`config.mk`:
```
export PLATFORM = ihp-sg13g2
export DESIGN_NAME = fetch_sequencer
export DESIGN_NICKNAME = d
export VERILOG_FILES = /design/src/rtl/fetch_sequencer_pkg.sv /design/src/rtl/pc_update_reg.sv /design/src/rtl/fetch_sequencer.sv
export SDC_FILE = /design/constraint.sdc
export NUM_CORES = 1
export LEC_CHECK = 0
export BUFFER_PORTS_ARGS = -buffer_cell sg13g2_buf_2
export CAP_MARGIN = 25
export CORE_MARGIN = 25
export CORE_UTILIZATION = 40
export CTS_BUF_LIST = sg13g2_buf_8
export CTS_CLUSTER_DIAMETER = 50
export DETAILED_ROUTE_END_ITERATION = 6
export PLACE_DENSITY = 0.74
export SETUP_SLACK_MARGIN = 0.4
export SYNTH_ARGS = -nofsm -noshare
export SYNTH_HDL_FRONTEND = slang
export SYNTH_SLANG_ARGS = --single-unit
```
`constraint.sdc`:
```
create_clock -name clk -period 1.6 [get_ports clk]
set_input_delay 0.24 -clock clk [delete_from_list [all_inputs] [get_ports clk]]
set_output_delay 0.24 -clock clk [all_outputs]
set_load 0.05 [all_outputs]
```
`src/rtl/fetch_sequencer_pkg.sv`:
```
// Shared definitions for the KGP instruction-fetch sequencer: FSM state
// encodings and default widths / reset PC used by fetch_sequencer and
// pc_update_reg.
package fetch_sequencer_pkg;

    localparam int          DEFAULT_ADDR_W   = 32;
    localparam int          DEFAULT_INSTR_W  = 32;
    localparam int          DEFAULT_CNT_W    = 32;
    localparam int unsigned DEFAULT_RESET_PC = 0;

    // Fetch controller states.
    typedef enum logic [1:0] {
        FS_FETCH = 2'd0,  // request at pc, waiting for imem_ack
        FS_DRAIN = 2'd1,  // redirected while a request was in flight; wait out the old ack
        FS_OUT   = 2'd2,  // instruction buffered, presented to decode
        FS_HALT  = 2'd3   // stopped until a redirect arrives
    } fetch_state_t;

endpackage

```
`src/rtl/pc_update_reg.sv`:
```
// Program counter register: synchronous reset to RESET_PC, load of a
// redirect target, or increment by one word. Load has priority over inc.
module pc_update_reg
    import fetch_sequencer_pkg::*;
#(
    parameter int                ADDR_W   = DEFAULT_ADDR_W,
    parameter logic [ADDR_W-1:0] RESET_PC = ADDR_W'(DEFAULT_RESET_PC)
) (
    input  logic              clk,
    input  logic              reset,
    input  logic              load,
    input  logic [ADDR_W-1:0] load_pc,
    input  logic              inc,
    output logic [ADDR_W-1:0] pc
);

    // PC update: reset, then redirect load, then sequential increment (wraps).
    // NOTE: sequential state uses non-blocking assignments so every flop samples
    // the pre-edge values regardless of block evaluation order.
    always_ff @(posedge clk) begin
        if (reset) begin
            pc <= RESET_PC;
        end else if (load) begin
            pc <= load_pc;
        end else if (inc) begin
            pc <= pc + ADDR_W'(1);
        end
    end

endmodule

```
`src/rtl/fetch_sequencer.sv`:
```
// Instruction-fetch controller for the KGP RISC core. Owns the PC, issues
// word-addressed imem reads over req/ack, buffers one instruction for decode
// over valid/ready, and applies execute redirects and halt.
// Optional feature: define FETCH_PERF_EN to add perf_fetch_cnt/perf_stall_cnt.
module fetch_sequencer
    import fetch_sequencer_pkg::*;
#(
    parameter int                ADDR_W   = DEFAULT_ADDR_W,
    parameter int                INSTR_W  = DEFAULT_INSTR_W,
    parameter logic [ADDR_W-1:0] RESET_PC = ADDR_W'(DEFAULT_RESET_PC)
`ifdef FETCH_PERF_EN
    ,
    parameter int                CNT_W    = DEFAULT_CNT_W
`endif
) (
    input  logic               clk,
    input  logic               reset,
    output logic               imem_req,
    output logic [ADDR_W-1:0]  imem_addr,
    input  logic               imem_ack,
    input  logic [INSTR_W-1:0] imem_rdata,
    output logic               if_valid,
    input  logic               if_ready,
    output logic [INSTR_W-1:0] if_instr,
    output logic [ADDR_W-1:0]  if_pc,
    input  logic               redirect,
    input  logic [ADDR_W-1:0]  redirect_pc,
    input  logic               halt,
    output logic               halted
`ifdef FETCH_PERF_EN
    ,
    output logic [CNT_W-1:0]   perf_fetch_cnt,
    output logic [CNT_W-1:0]   perf_stall_cnt
`endif
);

    fetch_state_t      state;
    fetch_state_t      state_next;
    logic [ADDR_W-1:0] pc;
    logic [ADDR_W-1:0] drain_addr;
    logic              accept;
    logic              capture;

    // A redirect in the OUT cycle cancels the handshake; a redirect in FETCH
    // discards any same-cycle read data.
    assign accept  = (state == FS_OUT) && if_ready && !redirect;
    assign capture = (state == FS_FETCH) && imem_ack && !redirect;

    pc_update_reg #(
        .ADDR_W   (ADDR_W),
        .RESET_PC (RESET_PC)
    ) u_pc (
        .clk      (clk),
        .reset    (reset),
        .load     (redirect),
        .load_pc  (redirect_pc),
        .inc      (accept),
        .pc       (pc)
    );

    // State register plus registered decode-facing status flags.
    always_ff @(posedge clk) begin
        if (reset) begin
            state    <= FS_FETCH;
            if_valid <= 1'b0;
            halted   <= 1'b0;
        end else begin
            state    <= state_next;
            if_valid <= (state_next == FS_OUT);
            halted   <= (state_next == FS_HALT);
        end
    end

    // Next-state logic; redirect outranks ack, ready and halt in every state.
    // NOTE: state_next is defaulted before the case so no path leaves it
    // unassigned, which would otherwise infer a latch.
    always_comb begin
        state_next = state;
        unique case (state)
            FS_FETCH: begin
                if (redirect) begin
                    state_next = imem_ack ? FS_FETCH : FS_DRAIN;
                end else if (imem_ack) begin
                    state_next = FS_OUT;
                end
            end
            FS_DRAIN: begin
                if (imem_ack) begin
                    state_next = FS_FETCH;
                end
            end
            FS_OUT: begin
                if (redirect) begin
                    state_next = FS_FETCH;
                end else if (if_ready) begin
                    state_next = halt ? FS_HALT : FS_FETCH;
                end
            end
            FS_HALT: begin
                if (redirect) begin
                    state_next = FS_FETCH;
                end
            end
            default: state_next = FS_FETCH;
        endcase
    end

    // Memory request outputs: the abandoned address is kept on the bus while draining.
    always_comb begin
        imem_req  = (state == FS_FETCH) || (state == FS_DRAIN);
        imem_addr = (state == FS_DRAIN) ? drain_addr : pc;
    end

    // Fetch buffer and the address of a request abandoned by a redirect.
    // NOTE: the instruction buffer is a plain register, not a RAM, and is
    // cleared on reset so decode never observes stale contents.
    always_ff @(posedge clk) begin
        if (reset) begin
            if_instr   <= '0;
            if_pc      <= '0;
            drain_addr <= '0;
        end else begin
            if ((state == FS_FETCH) && redirect && !imem_ack) begin
                drain_addr <= pc;
            end
            if (capture) begin
                if_instr <= imem_rdata;
                if_pc    <= pc;
            end
        end
    end

`ifdef FETCH_PERF_EN
    // Performance counters: accepted instructions and decode back-pressure cycles.
    always_ff @(posedge clk) begin
        if (reset) begin
            perf_fetch_cnt <= '0;
            perf_stall_cnt <= '0;
        end else begin
            if (accept) begin
                perf_fetch_cnt <= perf_fetch_cnt + CNT_W'(1);
            end
            if (if_valid && !if_ready) begin
                perf_stall_cnt <= perf_stall_cnt + CNT_W'(1);
            end
        end
    end
`endif

endmodule
```
`ihp-sg13g2_excerpts/config.mk`:
```
# From ihp-sg13g2/config.mk (excerpt)
# The design's config.mk overrides what is set with ?=.
export DONT_USE_CELLS += \
sg13g2_lgcp_1 \
sg13g2_sighold \
sg13g2_slgcp_1 \
sg13g2_dfrbp_2
export IO_PLACER_V ?= Metal2
export IO_PLACER_H ?= Metal3
export MIN_ROUTING_LAYER    ?= Metal2
export MAX_ROUTING_LAYER    ?= Metal5
```
`ihp-sg13g2_excerpts/tech.lef`:
```
# From ihp-sg13g2/lef/sg13g2_tech.lef (excerpt)
LAYER Metal1
  TYPE ROUTING ;
  DIRECTION HORIZONTAL ;
  PITCH 0.42 ;
  WIDTH 0.16 ;
END Metal1
LAYER Metal2
  TYPE ROUTING ;
  DIRECTION VERTICAL ;
  PITCH 0.48 ;
  WIDTH 0.20 ;
END Metal2
LAYER Metal3
  TYPE ROUTING ;
  DIRECTION HORIZONTAL ;
  PITCH 0.42 ;
  WIDTH 0.20 ;
END Metal3
LAYER Metal4
  TYPE ROUTING ;
  DIRECTION VERTICAL ;
  PITCH 0.48 ;
  WIDTH 0.20 ;
END Metal4
LAYER Metal5
  TYPE ROUTING ;
  DIRECTION HORIZONTAL ;
  PITCH 0.42 ;
  WIDTH 0.20 ;
END Metal5
# From ihp-sg13g2/lef/sg13g2_stdcell.lef (excerpt)
SITE CoreSite
  CLASS CORE ;
  SIZE 0.48 BY 3.78 ;
END CoreSite
```
`ihp-sg13g2_excerpts/setRC.tcl`:
```
# From ihp-sg13g2/setRC.tcl (excerpt)
# kohm/um and pF/um, for estimates until the routed wires are extracted.
set_layer_rc -layer Metal2 -resistance 2.53519E-03 -capacitance 1.69121E-04
set_layer_rc -layer Metal3 -resistance 1.54329E-03 -capacitance 1.82832E-04
set_layer_rc -layer Metal4 -resistance 6.31424E-04 -capacitance 1.66454E-04
set_layer_rc -layer Metal5 -resistance 6.84051E-04 -capacitance 8.57431E-05
set_wire_rc -signal -resistance 2.07259E-03 -capacitance 1.73072E-04
set_wire_rc -clock -resistance 2.48603E-03 -capacitance 1.44812E-04
```
`ihp-sg13g2_excerpts/cells.lib`:
```
/* An excerpt, not the whole library; the values are those that the flow read. It holds, for a
   selection of cell families, the type with the most instances after synthesis of the first run.
   Some cells of the worst setup path after synthesis of the first run are included. Delay tables
   are given for some arcs of that path. Where several tables fit an arc's edges, the slowest sets
   its delay; tables that set no delay on this path are left out. Everything else is left out. */
/* ihp-sg13g2/lib/sg13g2_stdcell_typ_1p20V_25C.lib */
library (sg13g2_stdcell_typ_1p20V_25C) {
  delay_model : table_lookup;
  capacitive_load_unit (1,pf);
  leakage_power_unit : "1pW";
  time_unit : "1ns";
  voltage_unit : "1V";
  nom_temperature : 25;
  nom_voltage : 1.2;
  operating_conditions (sg13g2_stdcell_typ_1p20V_25C) {
    process : 1;
    temperature : 25;
    voltage : 1.2;
  }
  lu_table_template (TIMING_DELAY_7x7ds1) {
    variable_1 : input_net_transition;
    variable_2 : total_output_net_capacitance;
  }
  cell (sg13g2_a21oi_1) {
    area : 9.072;
    cell_leakage_power : 114.477;
    pin (Y) {
      direction : "output";
      function : "!((A1*A2)+B1)";
      max_capacitance : 0.3;
    }
    pin (A1) {
      direction : "input";
      capacitance : 0.00301392;
    }
    pin (A2) {
      direction : "input";
      capacitance : 0.00304949;
    }
    pin (B1) {
      direction : "input";
      capacitance : 0.00287829;
    }
  }
  cell (sg13g2_buf_1) {
    area : 7.2576;
    cell_leakage_power : 110.317;
    pin (X) {
      direction : "output";
      function : "A";
      max_capacitance : 0.3;
      timing () {
        related_pin : "A";
        timing_sense : positive_unate;
        timing_type : combinational;
        cell_fall (TIMING_DELAY_7x7ds1) {
          index_1 ("0.0186, 0.0966, 0.174, 0.3294, 0.6408, 1.263, 2.5074");
          index_2 ("0.001, 0.0234, 0.039, 0.0648, 0.108, 0.18, 0.3");
          values ( \
            "0.0526983, 0.107891, 0.142774, 0.200168, 0.296146, 0.455843, 0.722237", \
            "0.0854813, 0.142136, 0.177085, 0.234525, 0.330515, 0.491617, 0.756459", \
            "0.105421, 0.163464, 0.198522, 0.256115, 0.352066, 0.511884, 0.778005", \
            "0.132725, 0.194589, 0.229552, 0.287209, 0.383192, 0.54323, 0.809102", \
            "0.16867, 0.237272, 0.27227, 0.32979, 0.425438, 0.585066, 0.851331", \
            "0.212305, 0.292907, 0.329177, 0.387075, 0.482603, 0.641712, 0.908017", \
            "0.262584, 0.362418, 0.402889, 0.463657, 0.559591, 0.719389, 0.985341" \
          );
        }
      }
    }
    pin (A) {
      direction : "input";
      capacitance : 0.00226339;
    }
  }
  cell (sg13g2_dfrbpq_1) {
    area : 48.9888;
    cell_leakage_power : 510.516;
    pin (Q) {
      direction : "output";
      function : "IQ";
      max_capacitance : 0.3;
    }
    pin (CLK) {
      direction : "input";
      capacitance : 0.00276968;
    }
    pin (D) {
      direction : "input";
      capacitance : 0.00141962;
    }
    pin (RESET_B) {
      direction : "input";
      capacitance : 0.00508666;
    }
    ff (IQ,IQN) {
      clear : "RESET_B'";
      clocked_on : "CLK";
      next_state : "D";
    }
  }
  cell (sg13g2_mux2_1) {
    area : 18.144;
    pin (X) {
      direction : "output";
      function : "(!S*A0)+(S*A1)";
      max_capacitance : 0.3;
      timing () {
        related_pin : "S";
        timing_sense : negative_unate;
        timing_type : combinational;
        when : "(A0 * !A1)";
        cell_fall (TIMING_DELAY_7x7ds1) {
          index_1 ("0.0186, 0.0966, 0.174, 0.3294, 0.6408, 1.263, 2.5074");
          index_2 ("0.001, 0.0234, 0.039, 0.0648, 0.108, 0.18, 0.3");
          values ( \
            "0.138607, 0.204684, 0.240811, 0.299048, 0.395457, 0.555442, 0.821987", \
            "0.171992, 0.237997, 0.274246, 0.332492, 0.428918, 0.58914, 0.855724", \
            "0.193266, 0.259153, 0.295551, 0.353757, 0.450214, 0.610351, 0.876965", \
            "0.223782, 0.289763, 0.326061, 0.384371, 0.480781, 0.640974, 0.90745", \
            "0.268417, 0.334422, 0.370815, 0.429111, 0.525507, 0.685743, 0.952196", \
            "0.330238, 0.396961, 0.433315, 0.491585, 0.588106, 0.748273, 1.01484", \
            "0.412935, 0.481315, 0.517845, 0.576458, 0.672935, 0.833431, 1.0999" \
          );
        }
      }
    }
    pin (A0) {
      direction : "input";
      capacitance : 0.00278055;
    }
    pin (A1) {
      direction : "input";
      capacitance : 0.00288461;
    }
    pin (S) {
      direction : "input";
      capacitance : 0.00505031;
    }
  }
  cell (sg13g2_nand2_1) {
    area : 7.2576;
    cell_leakage_power : 81.2456;
    pin (Y) {
      direction : "output";
      function : "!(A*B)";
      max_capacitance : 0.3;
    }
    pin (A) {
      direction : "input";
      capacitance : 0.00288593;
    }
    pin (B) {
      direction : "input";
      capacitance : 0.00297812;
    }
  }
  cell (sg13g2_nor4_1) {
    area : 10.8864;
    pin (Y) {
      direction : "output";
      function : "!(A+B+C+D)";
      max_capacitance : 0.3;
      timing () {
        related_pin : "B";
        timing_sense : negative_unate;
        timing_type : combinational;
        cell_rise (TIMING_DELAY_7x7ds1) {
          index_1 ("0.0186, 0.0966, 0.174, 0.3294, 0.6408, 1.263, 2.5074");
          index_2 ("0.001, 0.0234, 0.039, 0.0648, 0.108, 0.18, 0.3");
          values ( \
            "0.110973, 0.377816, 0.561058, 0.863887, 1.37066, 2.21586, 3.62286", \
            "0.136035, 0.404107, 0.587948, 0.891238, 1.39861, 2.24406, 3.65119", \
            "0.152795, 0.425111, 0.609337, 0.912966, 1.42021, 2.26533, 3.6744", \
            "0.176436, 0.465207, 0.650311, 0.954239, 1.46609, 2.30749, 3.71512", \
            "0.20601, 0.536736, 0.730395, 1.03846, 1.54689, 2.39279, 3.80151", \
            "0.242056, 0.649116, 0.865109, 1.19216, 1.71385, 2.56176, 3.97013", \
            "0.303205, 0.820733, 1.07775, 1.44935, 2.01475, 2.89457, 4.31428" \
          );
        }
      }
    }
    pin (A) {
      direction : "input";
      capacitance : 0.00298675;
    }
    pin (B) {
      direction : "input";
      capacitance : 0.003003;
    }
    pin (C) {
      direction : "input";
      capacitance : 0.00297233;
    }
    pin (D) {
      direction : "input";
      capacitance : 0.00283259;
    }
  }
}
```
The excerpt's cells in the synthesized netlist of the first run
- cells by type (library cell ; count ; area (µm²)):
    nand2_1 ; 220 ; 1596.7
    dfrbpq_1 ; 132 ; 6466.5
    a21oi_1 ; 122 ; 1106.8
    buf_1 ; 65 ; 471.7
    mux2_1 ; 26 ; 471.7
    nor4_1 ; 12 ; 130.6
    other types (25) ; 161 ; 1687.4
    total ; 738 ; 11931.5

Cell delays on the worst setup path before layout of the first run
No wires, ideal clock.
- path kind: register -> register
- clock arrival at the launching flip-flop: 0.0000 ns
- arc by arc (library cell ; arc ; transitions ; slew at the input (ns) ; fanout ; load capacitance (pF) ; cell delay (ns) ; arrival at the output (ns)):
    dfrbpq_1 ; CLK->Q ; rise->rise ; 0.0000 ; 1 ; 0.0027 ; 0.1522 ; 0.1522
    buf_2 ; A->X ; rise->rise ; 0.0235 ; 6 ; 0.0205 ; 0.0884 ; 0.2406
    nand3_1 ; B->Y ; rise->fall ; 0.0531 ; 1 ; 0.0026 ; 0.0746 ; 0.3152
    buf_2 ; A->X ; fall->fall ; 0.0523 ; 6 ; 0.0175 ; 0.0992 ; 0.4143
    or4_1 ; C->X ; fall->fall ; 0.0406 ; 1 ; 0.0022 ; 0.1782 ; 0.5926
    buf_1 ; A->X ; fall->fall ; 0.0397 ; 6 ; 0.0181 ; 0.1041 ; 0.6967
    nor4_1 ; B->Y ; fall->rise ; 0.0647 ; 1 ; 0.0051 ; 0.1747 ; 0.8714
    mux2_1 ; S->X ; rise->fall ; 0.1507 ; 1 ; 0.0030 ; 0.1928 ; 1.0642
    nor3_1 ; B->Y ; fall->rise ; 0.0356 ; 1 ; 0.0014 ; 0.0805 ; 1.1447
- data arrival time: 1.1447 ns
- data required time: 1.4706 ns
- slack: 0.3259 ns

==> results.cfg, run 1 <==
[outcome]
status = finished with violations
violations = fanout limit

[die]
start_util_pct = 40.8
nWellTaps = 0
die_x_um = 223
rows = 45
die_area_mm2 = 0.0496
io_pins = 169
fp.dieH_um = 223
coreArea_mm2 = 0.0292

[worst_setup_path]
r2r_slack_ns = 0.23
cpPeakStageDelay_ns = 0.19
cp_cell_sequence = buf_8, nor2_2, buf_8, buf_8, mux2_2, buf_8
worst-path-max-fanout = 6
arrival_ns = 1.15
timing.rr.end = u_pc.pc[16]
worstRegToRegCells = 9
crit_type = reg -> out
cp_top_family = buffers and inverters
critPathMostFrequentCell = buf_8
crit_buf_inv = 4
crit-reg2reg-launch = state[0]
cpMaxStageDelayCell = dfrbpq_2
startpoint_type = flip-flop
worst_setup_path_end_kind = output port
crit_required_ns = 1.36

[drt]
wire_per_inst_um = 26.1
routed.top_layer = Metal4
wl_metal3_mm = 12.9
dr.pass1.iters = 4
vias = 6099
viasPerCell = 5.40
routed_wirelength_mm = 29.5
drc = 0
metal2_length_mm = 15.6
drtIter0Drc = 283
wl_metal4_mm = 1.06
ant_nets = 0

[worst_hold_path]
min_to = if_instr[31]
holdPathStages = 3
hold_path_class = in -> reg
worstHoldStart = imem_rdata[31]

[yosys]
ys.flop_type = dfrbpq_1
netlist_instances = 738
ys_ff_latch = 132
synth.top_cell.area_share_pct = 54.2
avgSynthCellArea_um2 = 16.2
yosysWarningCount = 1
synth_cell_types = 31
synth_seq_area_share_pct = 54.2
synth_top_area_cell = dfrbpq_1
synth_top_cells_by_area = dfrbpq_1 (54%), nand2_1 (13%), a21oi_1 (9.3%)
synth.cell_area_mm2 = 0.0119

[finish]
stdcell_count = 1130
fin_util_pct = 57.7
syn_to_final_growth_pct = 41.3
fill_cells = 1581
layout.nets = 1198
layout_commonest_cell = nand2_1
final_cell_mix = nand2_1 (211), buf_2 (150), tiehi (132)
antenna_cells = 0
layout-drive-gt1-share_pct = 28.5
fin_area_mm2 = 0.0169

[power]
power.internal_mw = 7.23
p_switching_mw = 1.70
swShare_pct = 19.0
combPwrFrac_pct = 9.9
clock_power_share_pct = 37.3
pwr-share-seq_pct = 52.7
ir_drop_uv = 12600
power_density_mw_per_mm2 = 530
power.total_mw = 8.93
p_leak_nw = 885

[global_routing]
grt_max_degree = 17
grt_antenna_before_repair = 0
first_global_vias = 6327
overflow = 0
track_usage_pct = 7.85
grt_pass1_wl_mm = 44.1

[place]
dp_hpwl_mm = 22.7
pre_cts_ws_ns = 0.0372
dp.cells = 1048
port_buffers = 168
gp_congestion = 0.526
dpl-instance-area_mm2 = 0.0146

[timing]
drv_fanout = 1
finClkSkew_ns = 0.0163
max_freq_mhz = 721
maxSlewHeadroom_pct = 92.2
rsz0062_at_grt = yes
worst_slew_pin_slew_ns = 0.197
maxSlewViolCount = 0
fin_crit_ns = 1.39
period_share_pct = 86.6
whs_ns = 0.104
finalSetupViolations = 0
setup_ws_ns = 0.214
hold_viol = 0
setup_tns_ns = 0

[clock_network]
cts_buffer_depth = 3
clk_pin_slew_worst_paths_ns = 0.03
cts-buffers-inserted = 49
htree_levels = 5
postCtsHoldBufs = 0
clkSinkCount = 132
insertion_delay_ns = 0.31
clockRootBuffer = buf_8
cts_tree = built

[run]
drv_cap = 0
-- cells in the mapped netlist, types with 4 or more instances --
master / number
nand2_1: 220
dfrbpq_1: 132
a21oi_1: 122
buf_1: 65
o21ai_1: 28
mux2_1: 26
nand3_1: 14
xnor2_1: 14
inv_1: 13
nor2_1: 13
nor4_1: 12
nor3_1: 10
xor2_1: 10
buf_2: 9
nand4_1: 9
and4_1: 7
or3_1: 7
and2_1: 5
nand2b_1: 4
-- power groups by stage --
stage | registers [mW] | clock network [mW] | logic (mW)
3_5_place_dp | 4.74 | 0 | 0.763
2_1_floorplan | 4.80 | 0 | 0.422
5_1_grt | 4.72 | 3.53 | 0.959
3_3_place_gp | 4.73 | 0 | 0.757
4_1_cts | 4.71 | 3.37 | 0.850
6_report | 4.71 | 3.34 | 0.886
-- registers in the layout (all words and copies together) (netlist names) --
register,cells
halted,1
if_pc,32
if_instr,32
if_valid,1
drain_addr,32
state,2
u_pc.pc,32
-- per-layer routing --
| layer | vias up | GRT usage, % |
|---|---|---|
| Metal5 | - | 0 |
| Metal4 | 0 | 0.0807 |
| Metal3 | 130 | 12.3 |
| Metal2 | 2753 | 19.9 |
| Metal1 | 3216 | - |
-- cells by family (layout without fill, tap and decap cells) --
| group | count (synthesis) | after routing | share of synthesized area [%] |
|---|---|---|---|
| other | 1 | 132 | 0.0608 |
| and+or+nand+nor | 312 | 312 | 21.5 |
| buffers and inverters | 90 | 351 | 5.67 |
| xor gates and xnor gates | 24 | 24 | 2.92 |
| muxes | 26 | 26 | 3.95 |
| AOI/OAI and AO/OA | 153 | 153 | 11.7 |
| DFF | 132 | 132 | 54.2 |
-- tightest hold or removal path, delay by kind of cell --
kind	cells	cell delay, ns
and+or+nand+nor	1	0.03
buffers and inverters	1	0.06
AOI/OAI and AO/OA	1	0.05
-- worst max-delay path by stage --
stage / slack [ns] / to / cells past startpoint / from
floorplan: 0.38 / u_pc.pc[22] / 8 / state[1]
global placement: 0.06 / u_pc.pc[30] / 6 / if_ready
detailed placement: 0.04 / u_pc.pc[30] / 6 / if_ready
CTS: 0.18 / imem_addr[5] / 6 / state[1]
global route: 0.08 / u_pc.pc[22] / 10 / state[0]
finish: 0.21 / imem_addr[3] / 6 / state[1]
-- layout make-up --
type                    instances  area, µm²  share of cell area, %
clock buffers                  49       1160                   6.85
clock inverters                 4       21.8                  0.129
inverters                      13       74.4                  0.441
tie cells                     132        958                   5.68
multi-input cells             515       5030                   29.8
repair buffers                285       3140                   18.6
flip-flops and latches        132       6490                   38.5
-- repair_timing --
action / in CTS / in global routing
gates resized for setup: 102 / 47
pin swaps: 26 / 17
setup endpoints to repair: 119 / 130
setup buffers: 24 / 5
cloned: 0 / 0
Note: power is estimated with default switching activity, not from simulation.
==> run 2, diff against run 1 <==
- ABC_AREA: default -> 1
- clock period: 1.6 -> 1.63 ns (I/O delays scaled with it)
==> results.cfg, run 2 <==
[outcome]
status = finished with violations
violations = fanout limit, setup timing

[drt]
ant_nets = 0
vias = 6474
drtIter0Drc = 328
wire_per_inst_um = 24.2
routed_wirelength_mm = 29.5
viasPerCell = 5.31
drc = 0
dr.pass1.iters = 4

[die]
start_util_pct = 41.2
io_pins = 169
nWellTaps = 0
die_x_um = 221
fp.dieH_um = 221
die_area_mm2 = 0.0487
rows = 44
coreArea_mm2 = 0.0283

[yosys]
synth_comb_area_leader = compound AO/OA/AOI/OAI gates
synthXorXnorAreaFrac_pct = 0
synth_compound_area_share_pct = 24.3
synth_most_common_cell = a21oi_1
ys_ff_latch = 132
synth.cell_area_mm2 = 0.0116
synth_common_cells = a21oi_1 (137), o21ai_1 (134), dfrbpq_1 (132)
synth_top_area_cell = dfrbpq_1
netlist_instances = 762
yosysWarningCount = 1
synth.top_cell.area_share_pct = 55.5
ys.flop_type = dfrbpq_1
synth_cell_types = 21
synth_top_cells_by_area = dfrbpq_1 (56%), a21oi_1 (11%), o21ai_1 (10%)
muxShareOfSynthArea_pct = 0
avgSynthCellArea_um2 = 15.3
synth-simple-area-share_pct = 10.9
synth_seq_area_share_pct = 55.5

[worst_setup_path]
arrival_ns = 2.29
crit-reg2reg-launch = u_pc.pc[3]
crit_type = reg -> reg
crit_required_ns = 1.81
startpoint_type = flip-flop
timing.rr.end = u_pc.pc[30]
r2r_slack_ns = -0.48
worstRegToRegCells = 16
worst_setup_path_end_kind = flip-flop
worst-path-max-fanout = 8

[clock_network]
cts-buffers-inserted = 49
clk_pin_slew_worst_paths_ns = 0.02
clkSinkCount = 132
clockRootBuffer = buf_8
cts_buffer_depth = 3
cts_tree = built
postCtsHoldBufs = 0
htree_levels = 5
insertion_delay_ns = 0.30

[global_routing]
overflow = 0
grt_antenna_before_repair = 0
track_usage_pct = 8.01
grt_max_degree = 17
first_global_vias = 6388
grt_pass1_wl_mm = 43.8

[power]
power.internal_mw = 7.29
swShare_pct = 20.9
p_switching_mw = 1.92
combPwrFrac_pct = 12.8
power_density_mw_per_mm2 = 542
pwr-share-seq_pct = 51.7
clock_power_share_pct = 35.6
ir_drop_uv = 8980
p_leak_nw = 820

[timing]
worst_slew_pin_slew_ns = 0.208
whs_ns = 0.108
setup_ws_ns = -0.479
rsz0062_at_grt = yes
max_freq_mhz = 474
maxSlewHeadroom_pct = 91.7
hold_viol = 0
period_share_pct = 129
fin_crit_ns = 2.11
maxSlewViolCount = 0
setup_tns_ns = -5.20
finalSetupViolations = 15
finClkSkew_ns = 0.00874
drv_fanout = 1

[finish]
layout_commonest_cell = buf_2
layout.nets = 1287
fin_area_mm2 = 0.0170
syn_to_final_growth_pct = 46.0
fill_cells = 1496
antenna_cells = 0
layout-drive-gt1-share_pct = 25.7
stdcell_count = 1220
multi_input_area_mm2 = 0.00421
regArea_mm2 = 0.00648
final_cell_mix = buf_2 (158), a21oi_1 (136), o21ai_1 (134)

[place]
port_buffers = 168
dp.cells = 1130
gp_congestion = 0.571
dp_hpwl_mm = 22.9
dpl-instance-area_mm2 = 0.0147

[worst_hold_path]
min_to = state[1]
worstHoldStart = reset
holdPathStages = 2
hold_path_class = in -> reg

[run]
drv_cap = 0
[run 2: changes by cell type after synthesis, moves of 9 or more]
| cell | delta |
|---|---|
| mux2_1 | -26 |
| a21oi_1 | +15 |
| xor2_1 | -10 |
| inv_1 | +106 |
| o21ai_1 | +106 |
| nand2_1 | -136 |
| a221oi_1 | +21 |
| xnor2_1 | -14 |
| buf_2 | -9 |
| nor4_1 | -12 |
| nand3_1 | +14 |
[run 2: cell type report]
type	instances	share of cell area, %
Clock buffer	49	6.80
Clock inverter	5	0.160
Inverter	120	3.99
Multi-Input combinational cell	451	24.7
Sequential cell	132	38.1
Tie cell	132	5.63
Timing Repair Buffer	331	20.6
[run 2: power groups by stage]
| stage | combinational (mW) | sequential, mW | clock (mW) |
|---|---|---|---|
| 4_1_cts | 1.17 | 4.76 | 3.31 |
| 3_3_place_gp | 1.03 | 4.78 | 0 |
| 6_report | 1.18 | 4.76 | 3.28 |
| 5_1_grt | 1.28 | 4.77 | 3.48 |
| 2_1_floorplan | 0.494 | 4.95 | 0 |
| 3_5_place_dp | 1.04 | 4.79 | 0 |
[run 2: cell families after synthesis]
logic type | count (synthesis)
DFF | 132
buffers and inverters | 178
and+or+nand+nor | 154
AOI/OAI and AO/OA | 297
other | 1
[run 2: worst max path at each step]
stage	start	end	slack, ns	depth (start not counted)
final	u_pc.pc[3]	u_pc.pc[30]	-0.48	16
after global routing	u_pc.pc[1]	u_pc.pc[30]	-0.68	16
after CTS	u_pc.pc[1]	u_pc.pc[30]	-0.45	16
after detailed placement	u_pc.pc[1]	u_pc.pc[30]	-0.47	16
after global placement	u_pc.pc[1]	u_pc.pc[30]	-0.44	16
after floorplan	u_pc.pc[1]	u_pc.pc[30]	-0.49	14
[run 2: critical path, cell delays in order (launching register included)]
cell      delay, ns
dfrbpq_1       0.18
inv_1          0.05
nor3_2         0.10
nand4_1        0.17
nor3_2         0.12
nand4_1        0.12
buf_2          0.11
nor3_2         0.09
nand4_1        0.17
nor3_2         0.11
nand4_1        0.17
nor3_2         0.15
buf_8          0.12
nand3_1        0.09
o21ai_1        0.11
nand2_1        0.08
a21oi_2        0.06
[run 2: stage by stage]
stage,utilization [%],setup slack [ns],power [mW]
floorplan,-,-0.485,5.45
global placement,51.9,-0.443,5.81
detailed placement,51.9,-0.465,5.83
CTS,59.4,-0.449,9.24
global route,60.2,-0.678,9.54
finish,60.2,-0.479,9.21
[run 2: layer usage]
metal	routed length [µm]	GRT usage [%]
Metal2	15700	20.0
Metal4	927	0.436
Metal5	0	0
Metal3	12900	12.4
[run 2: what timing repair did]
item	CTS	global route
pin swaps	27	27
setup buffers	23	13
hold endpoints to repair	0	0
endpoints found under the setup margin	63	94
gates resized for setup	111	29
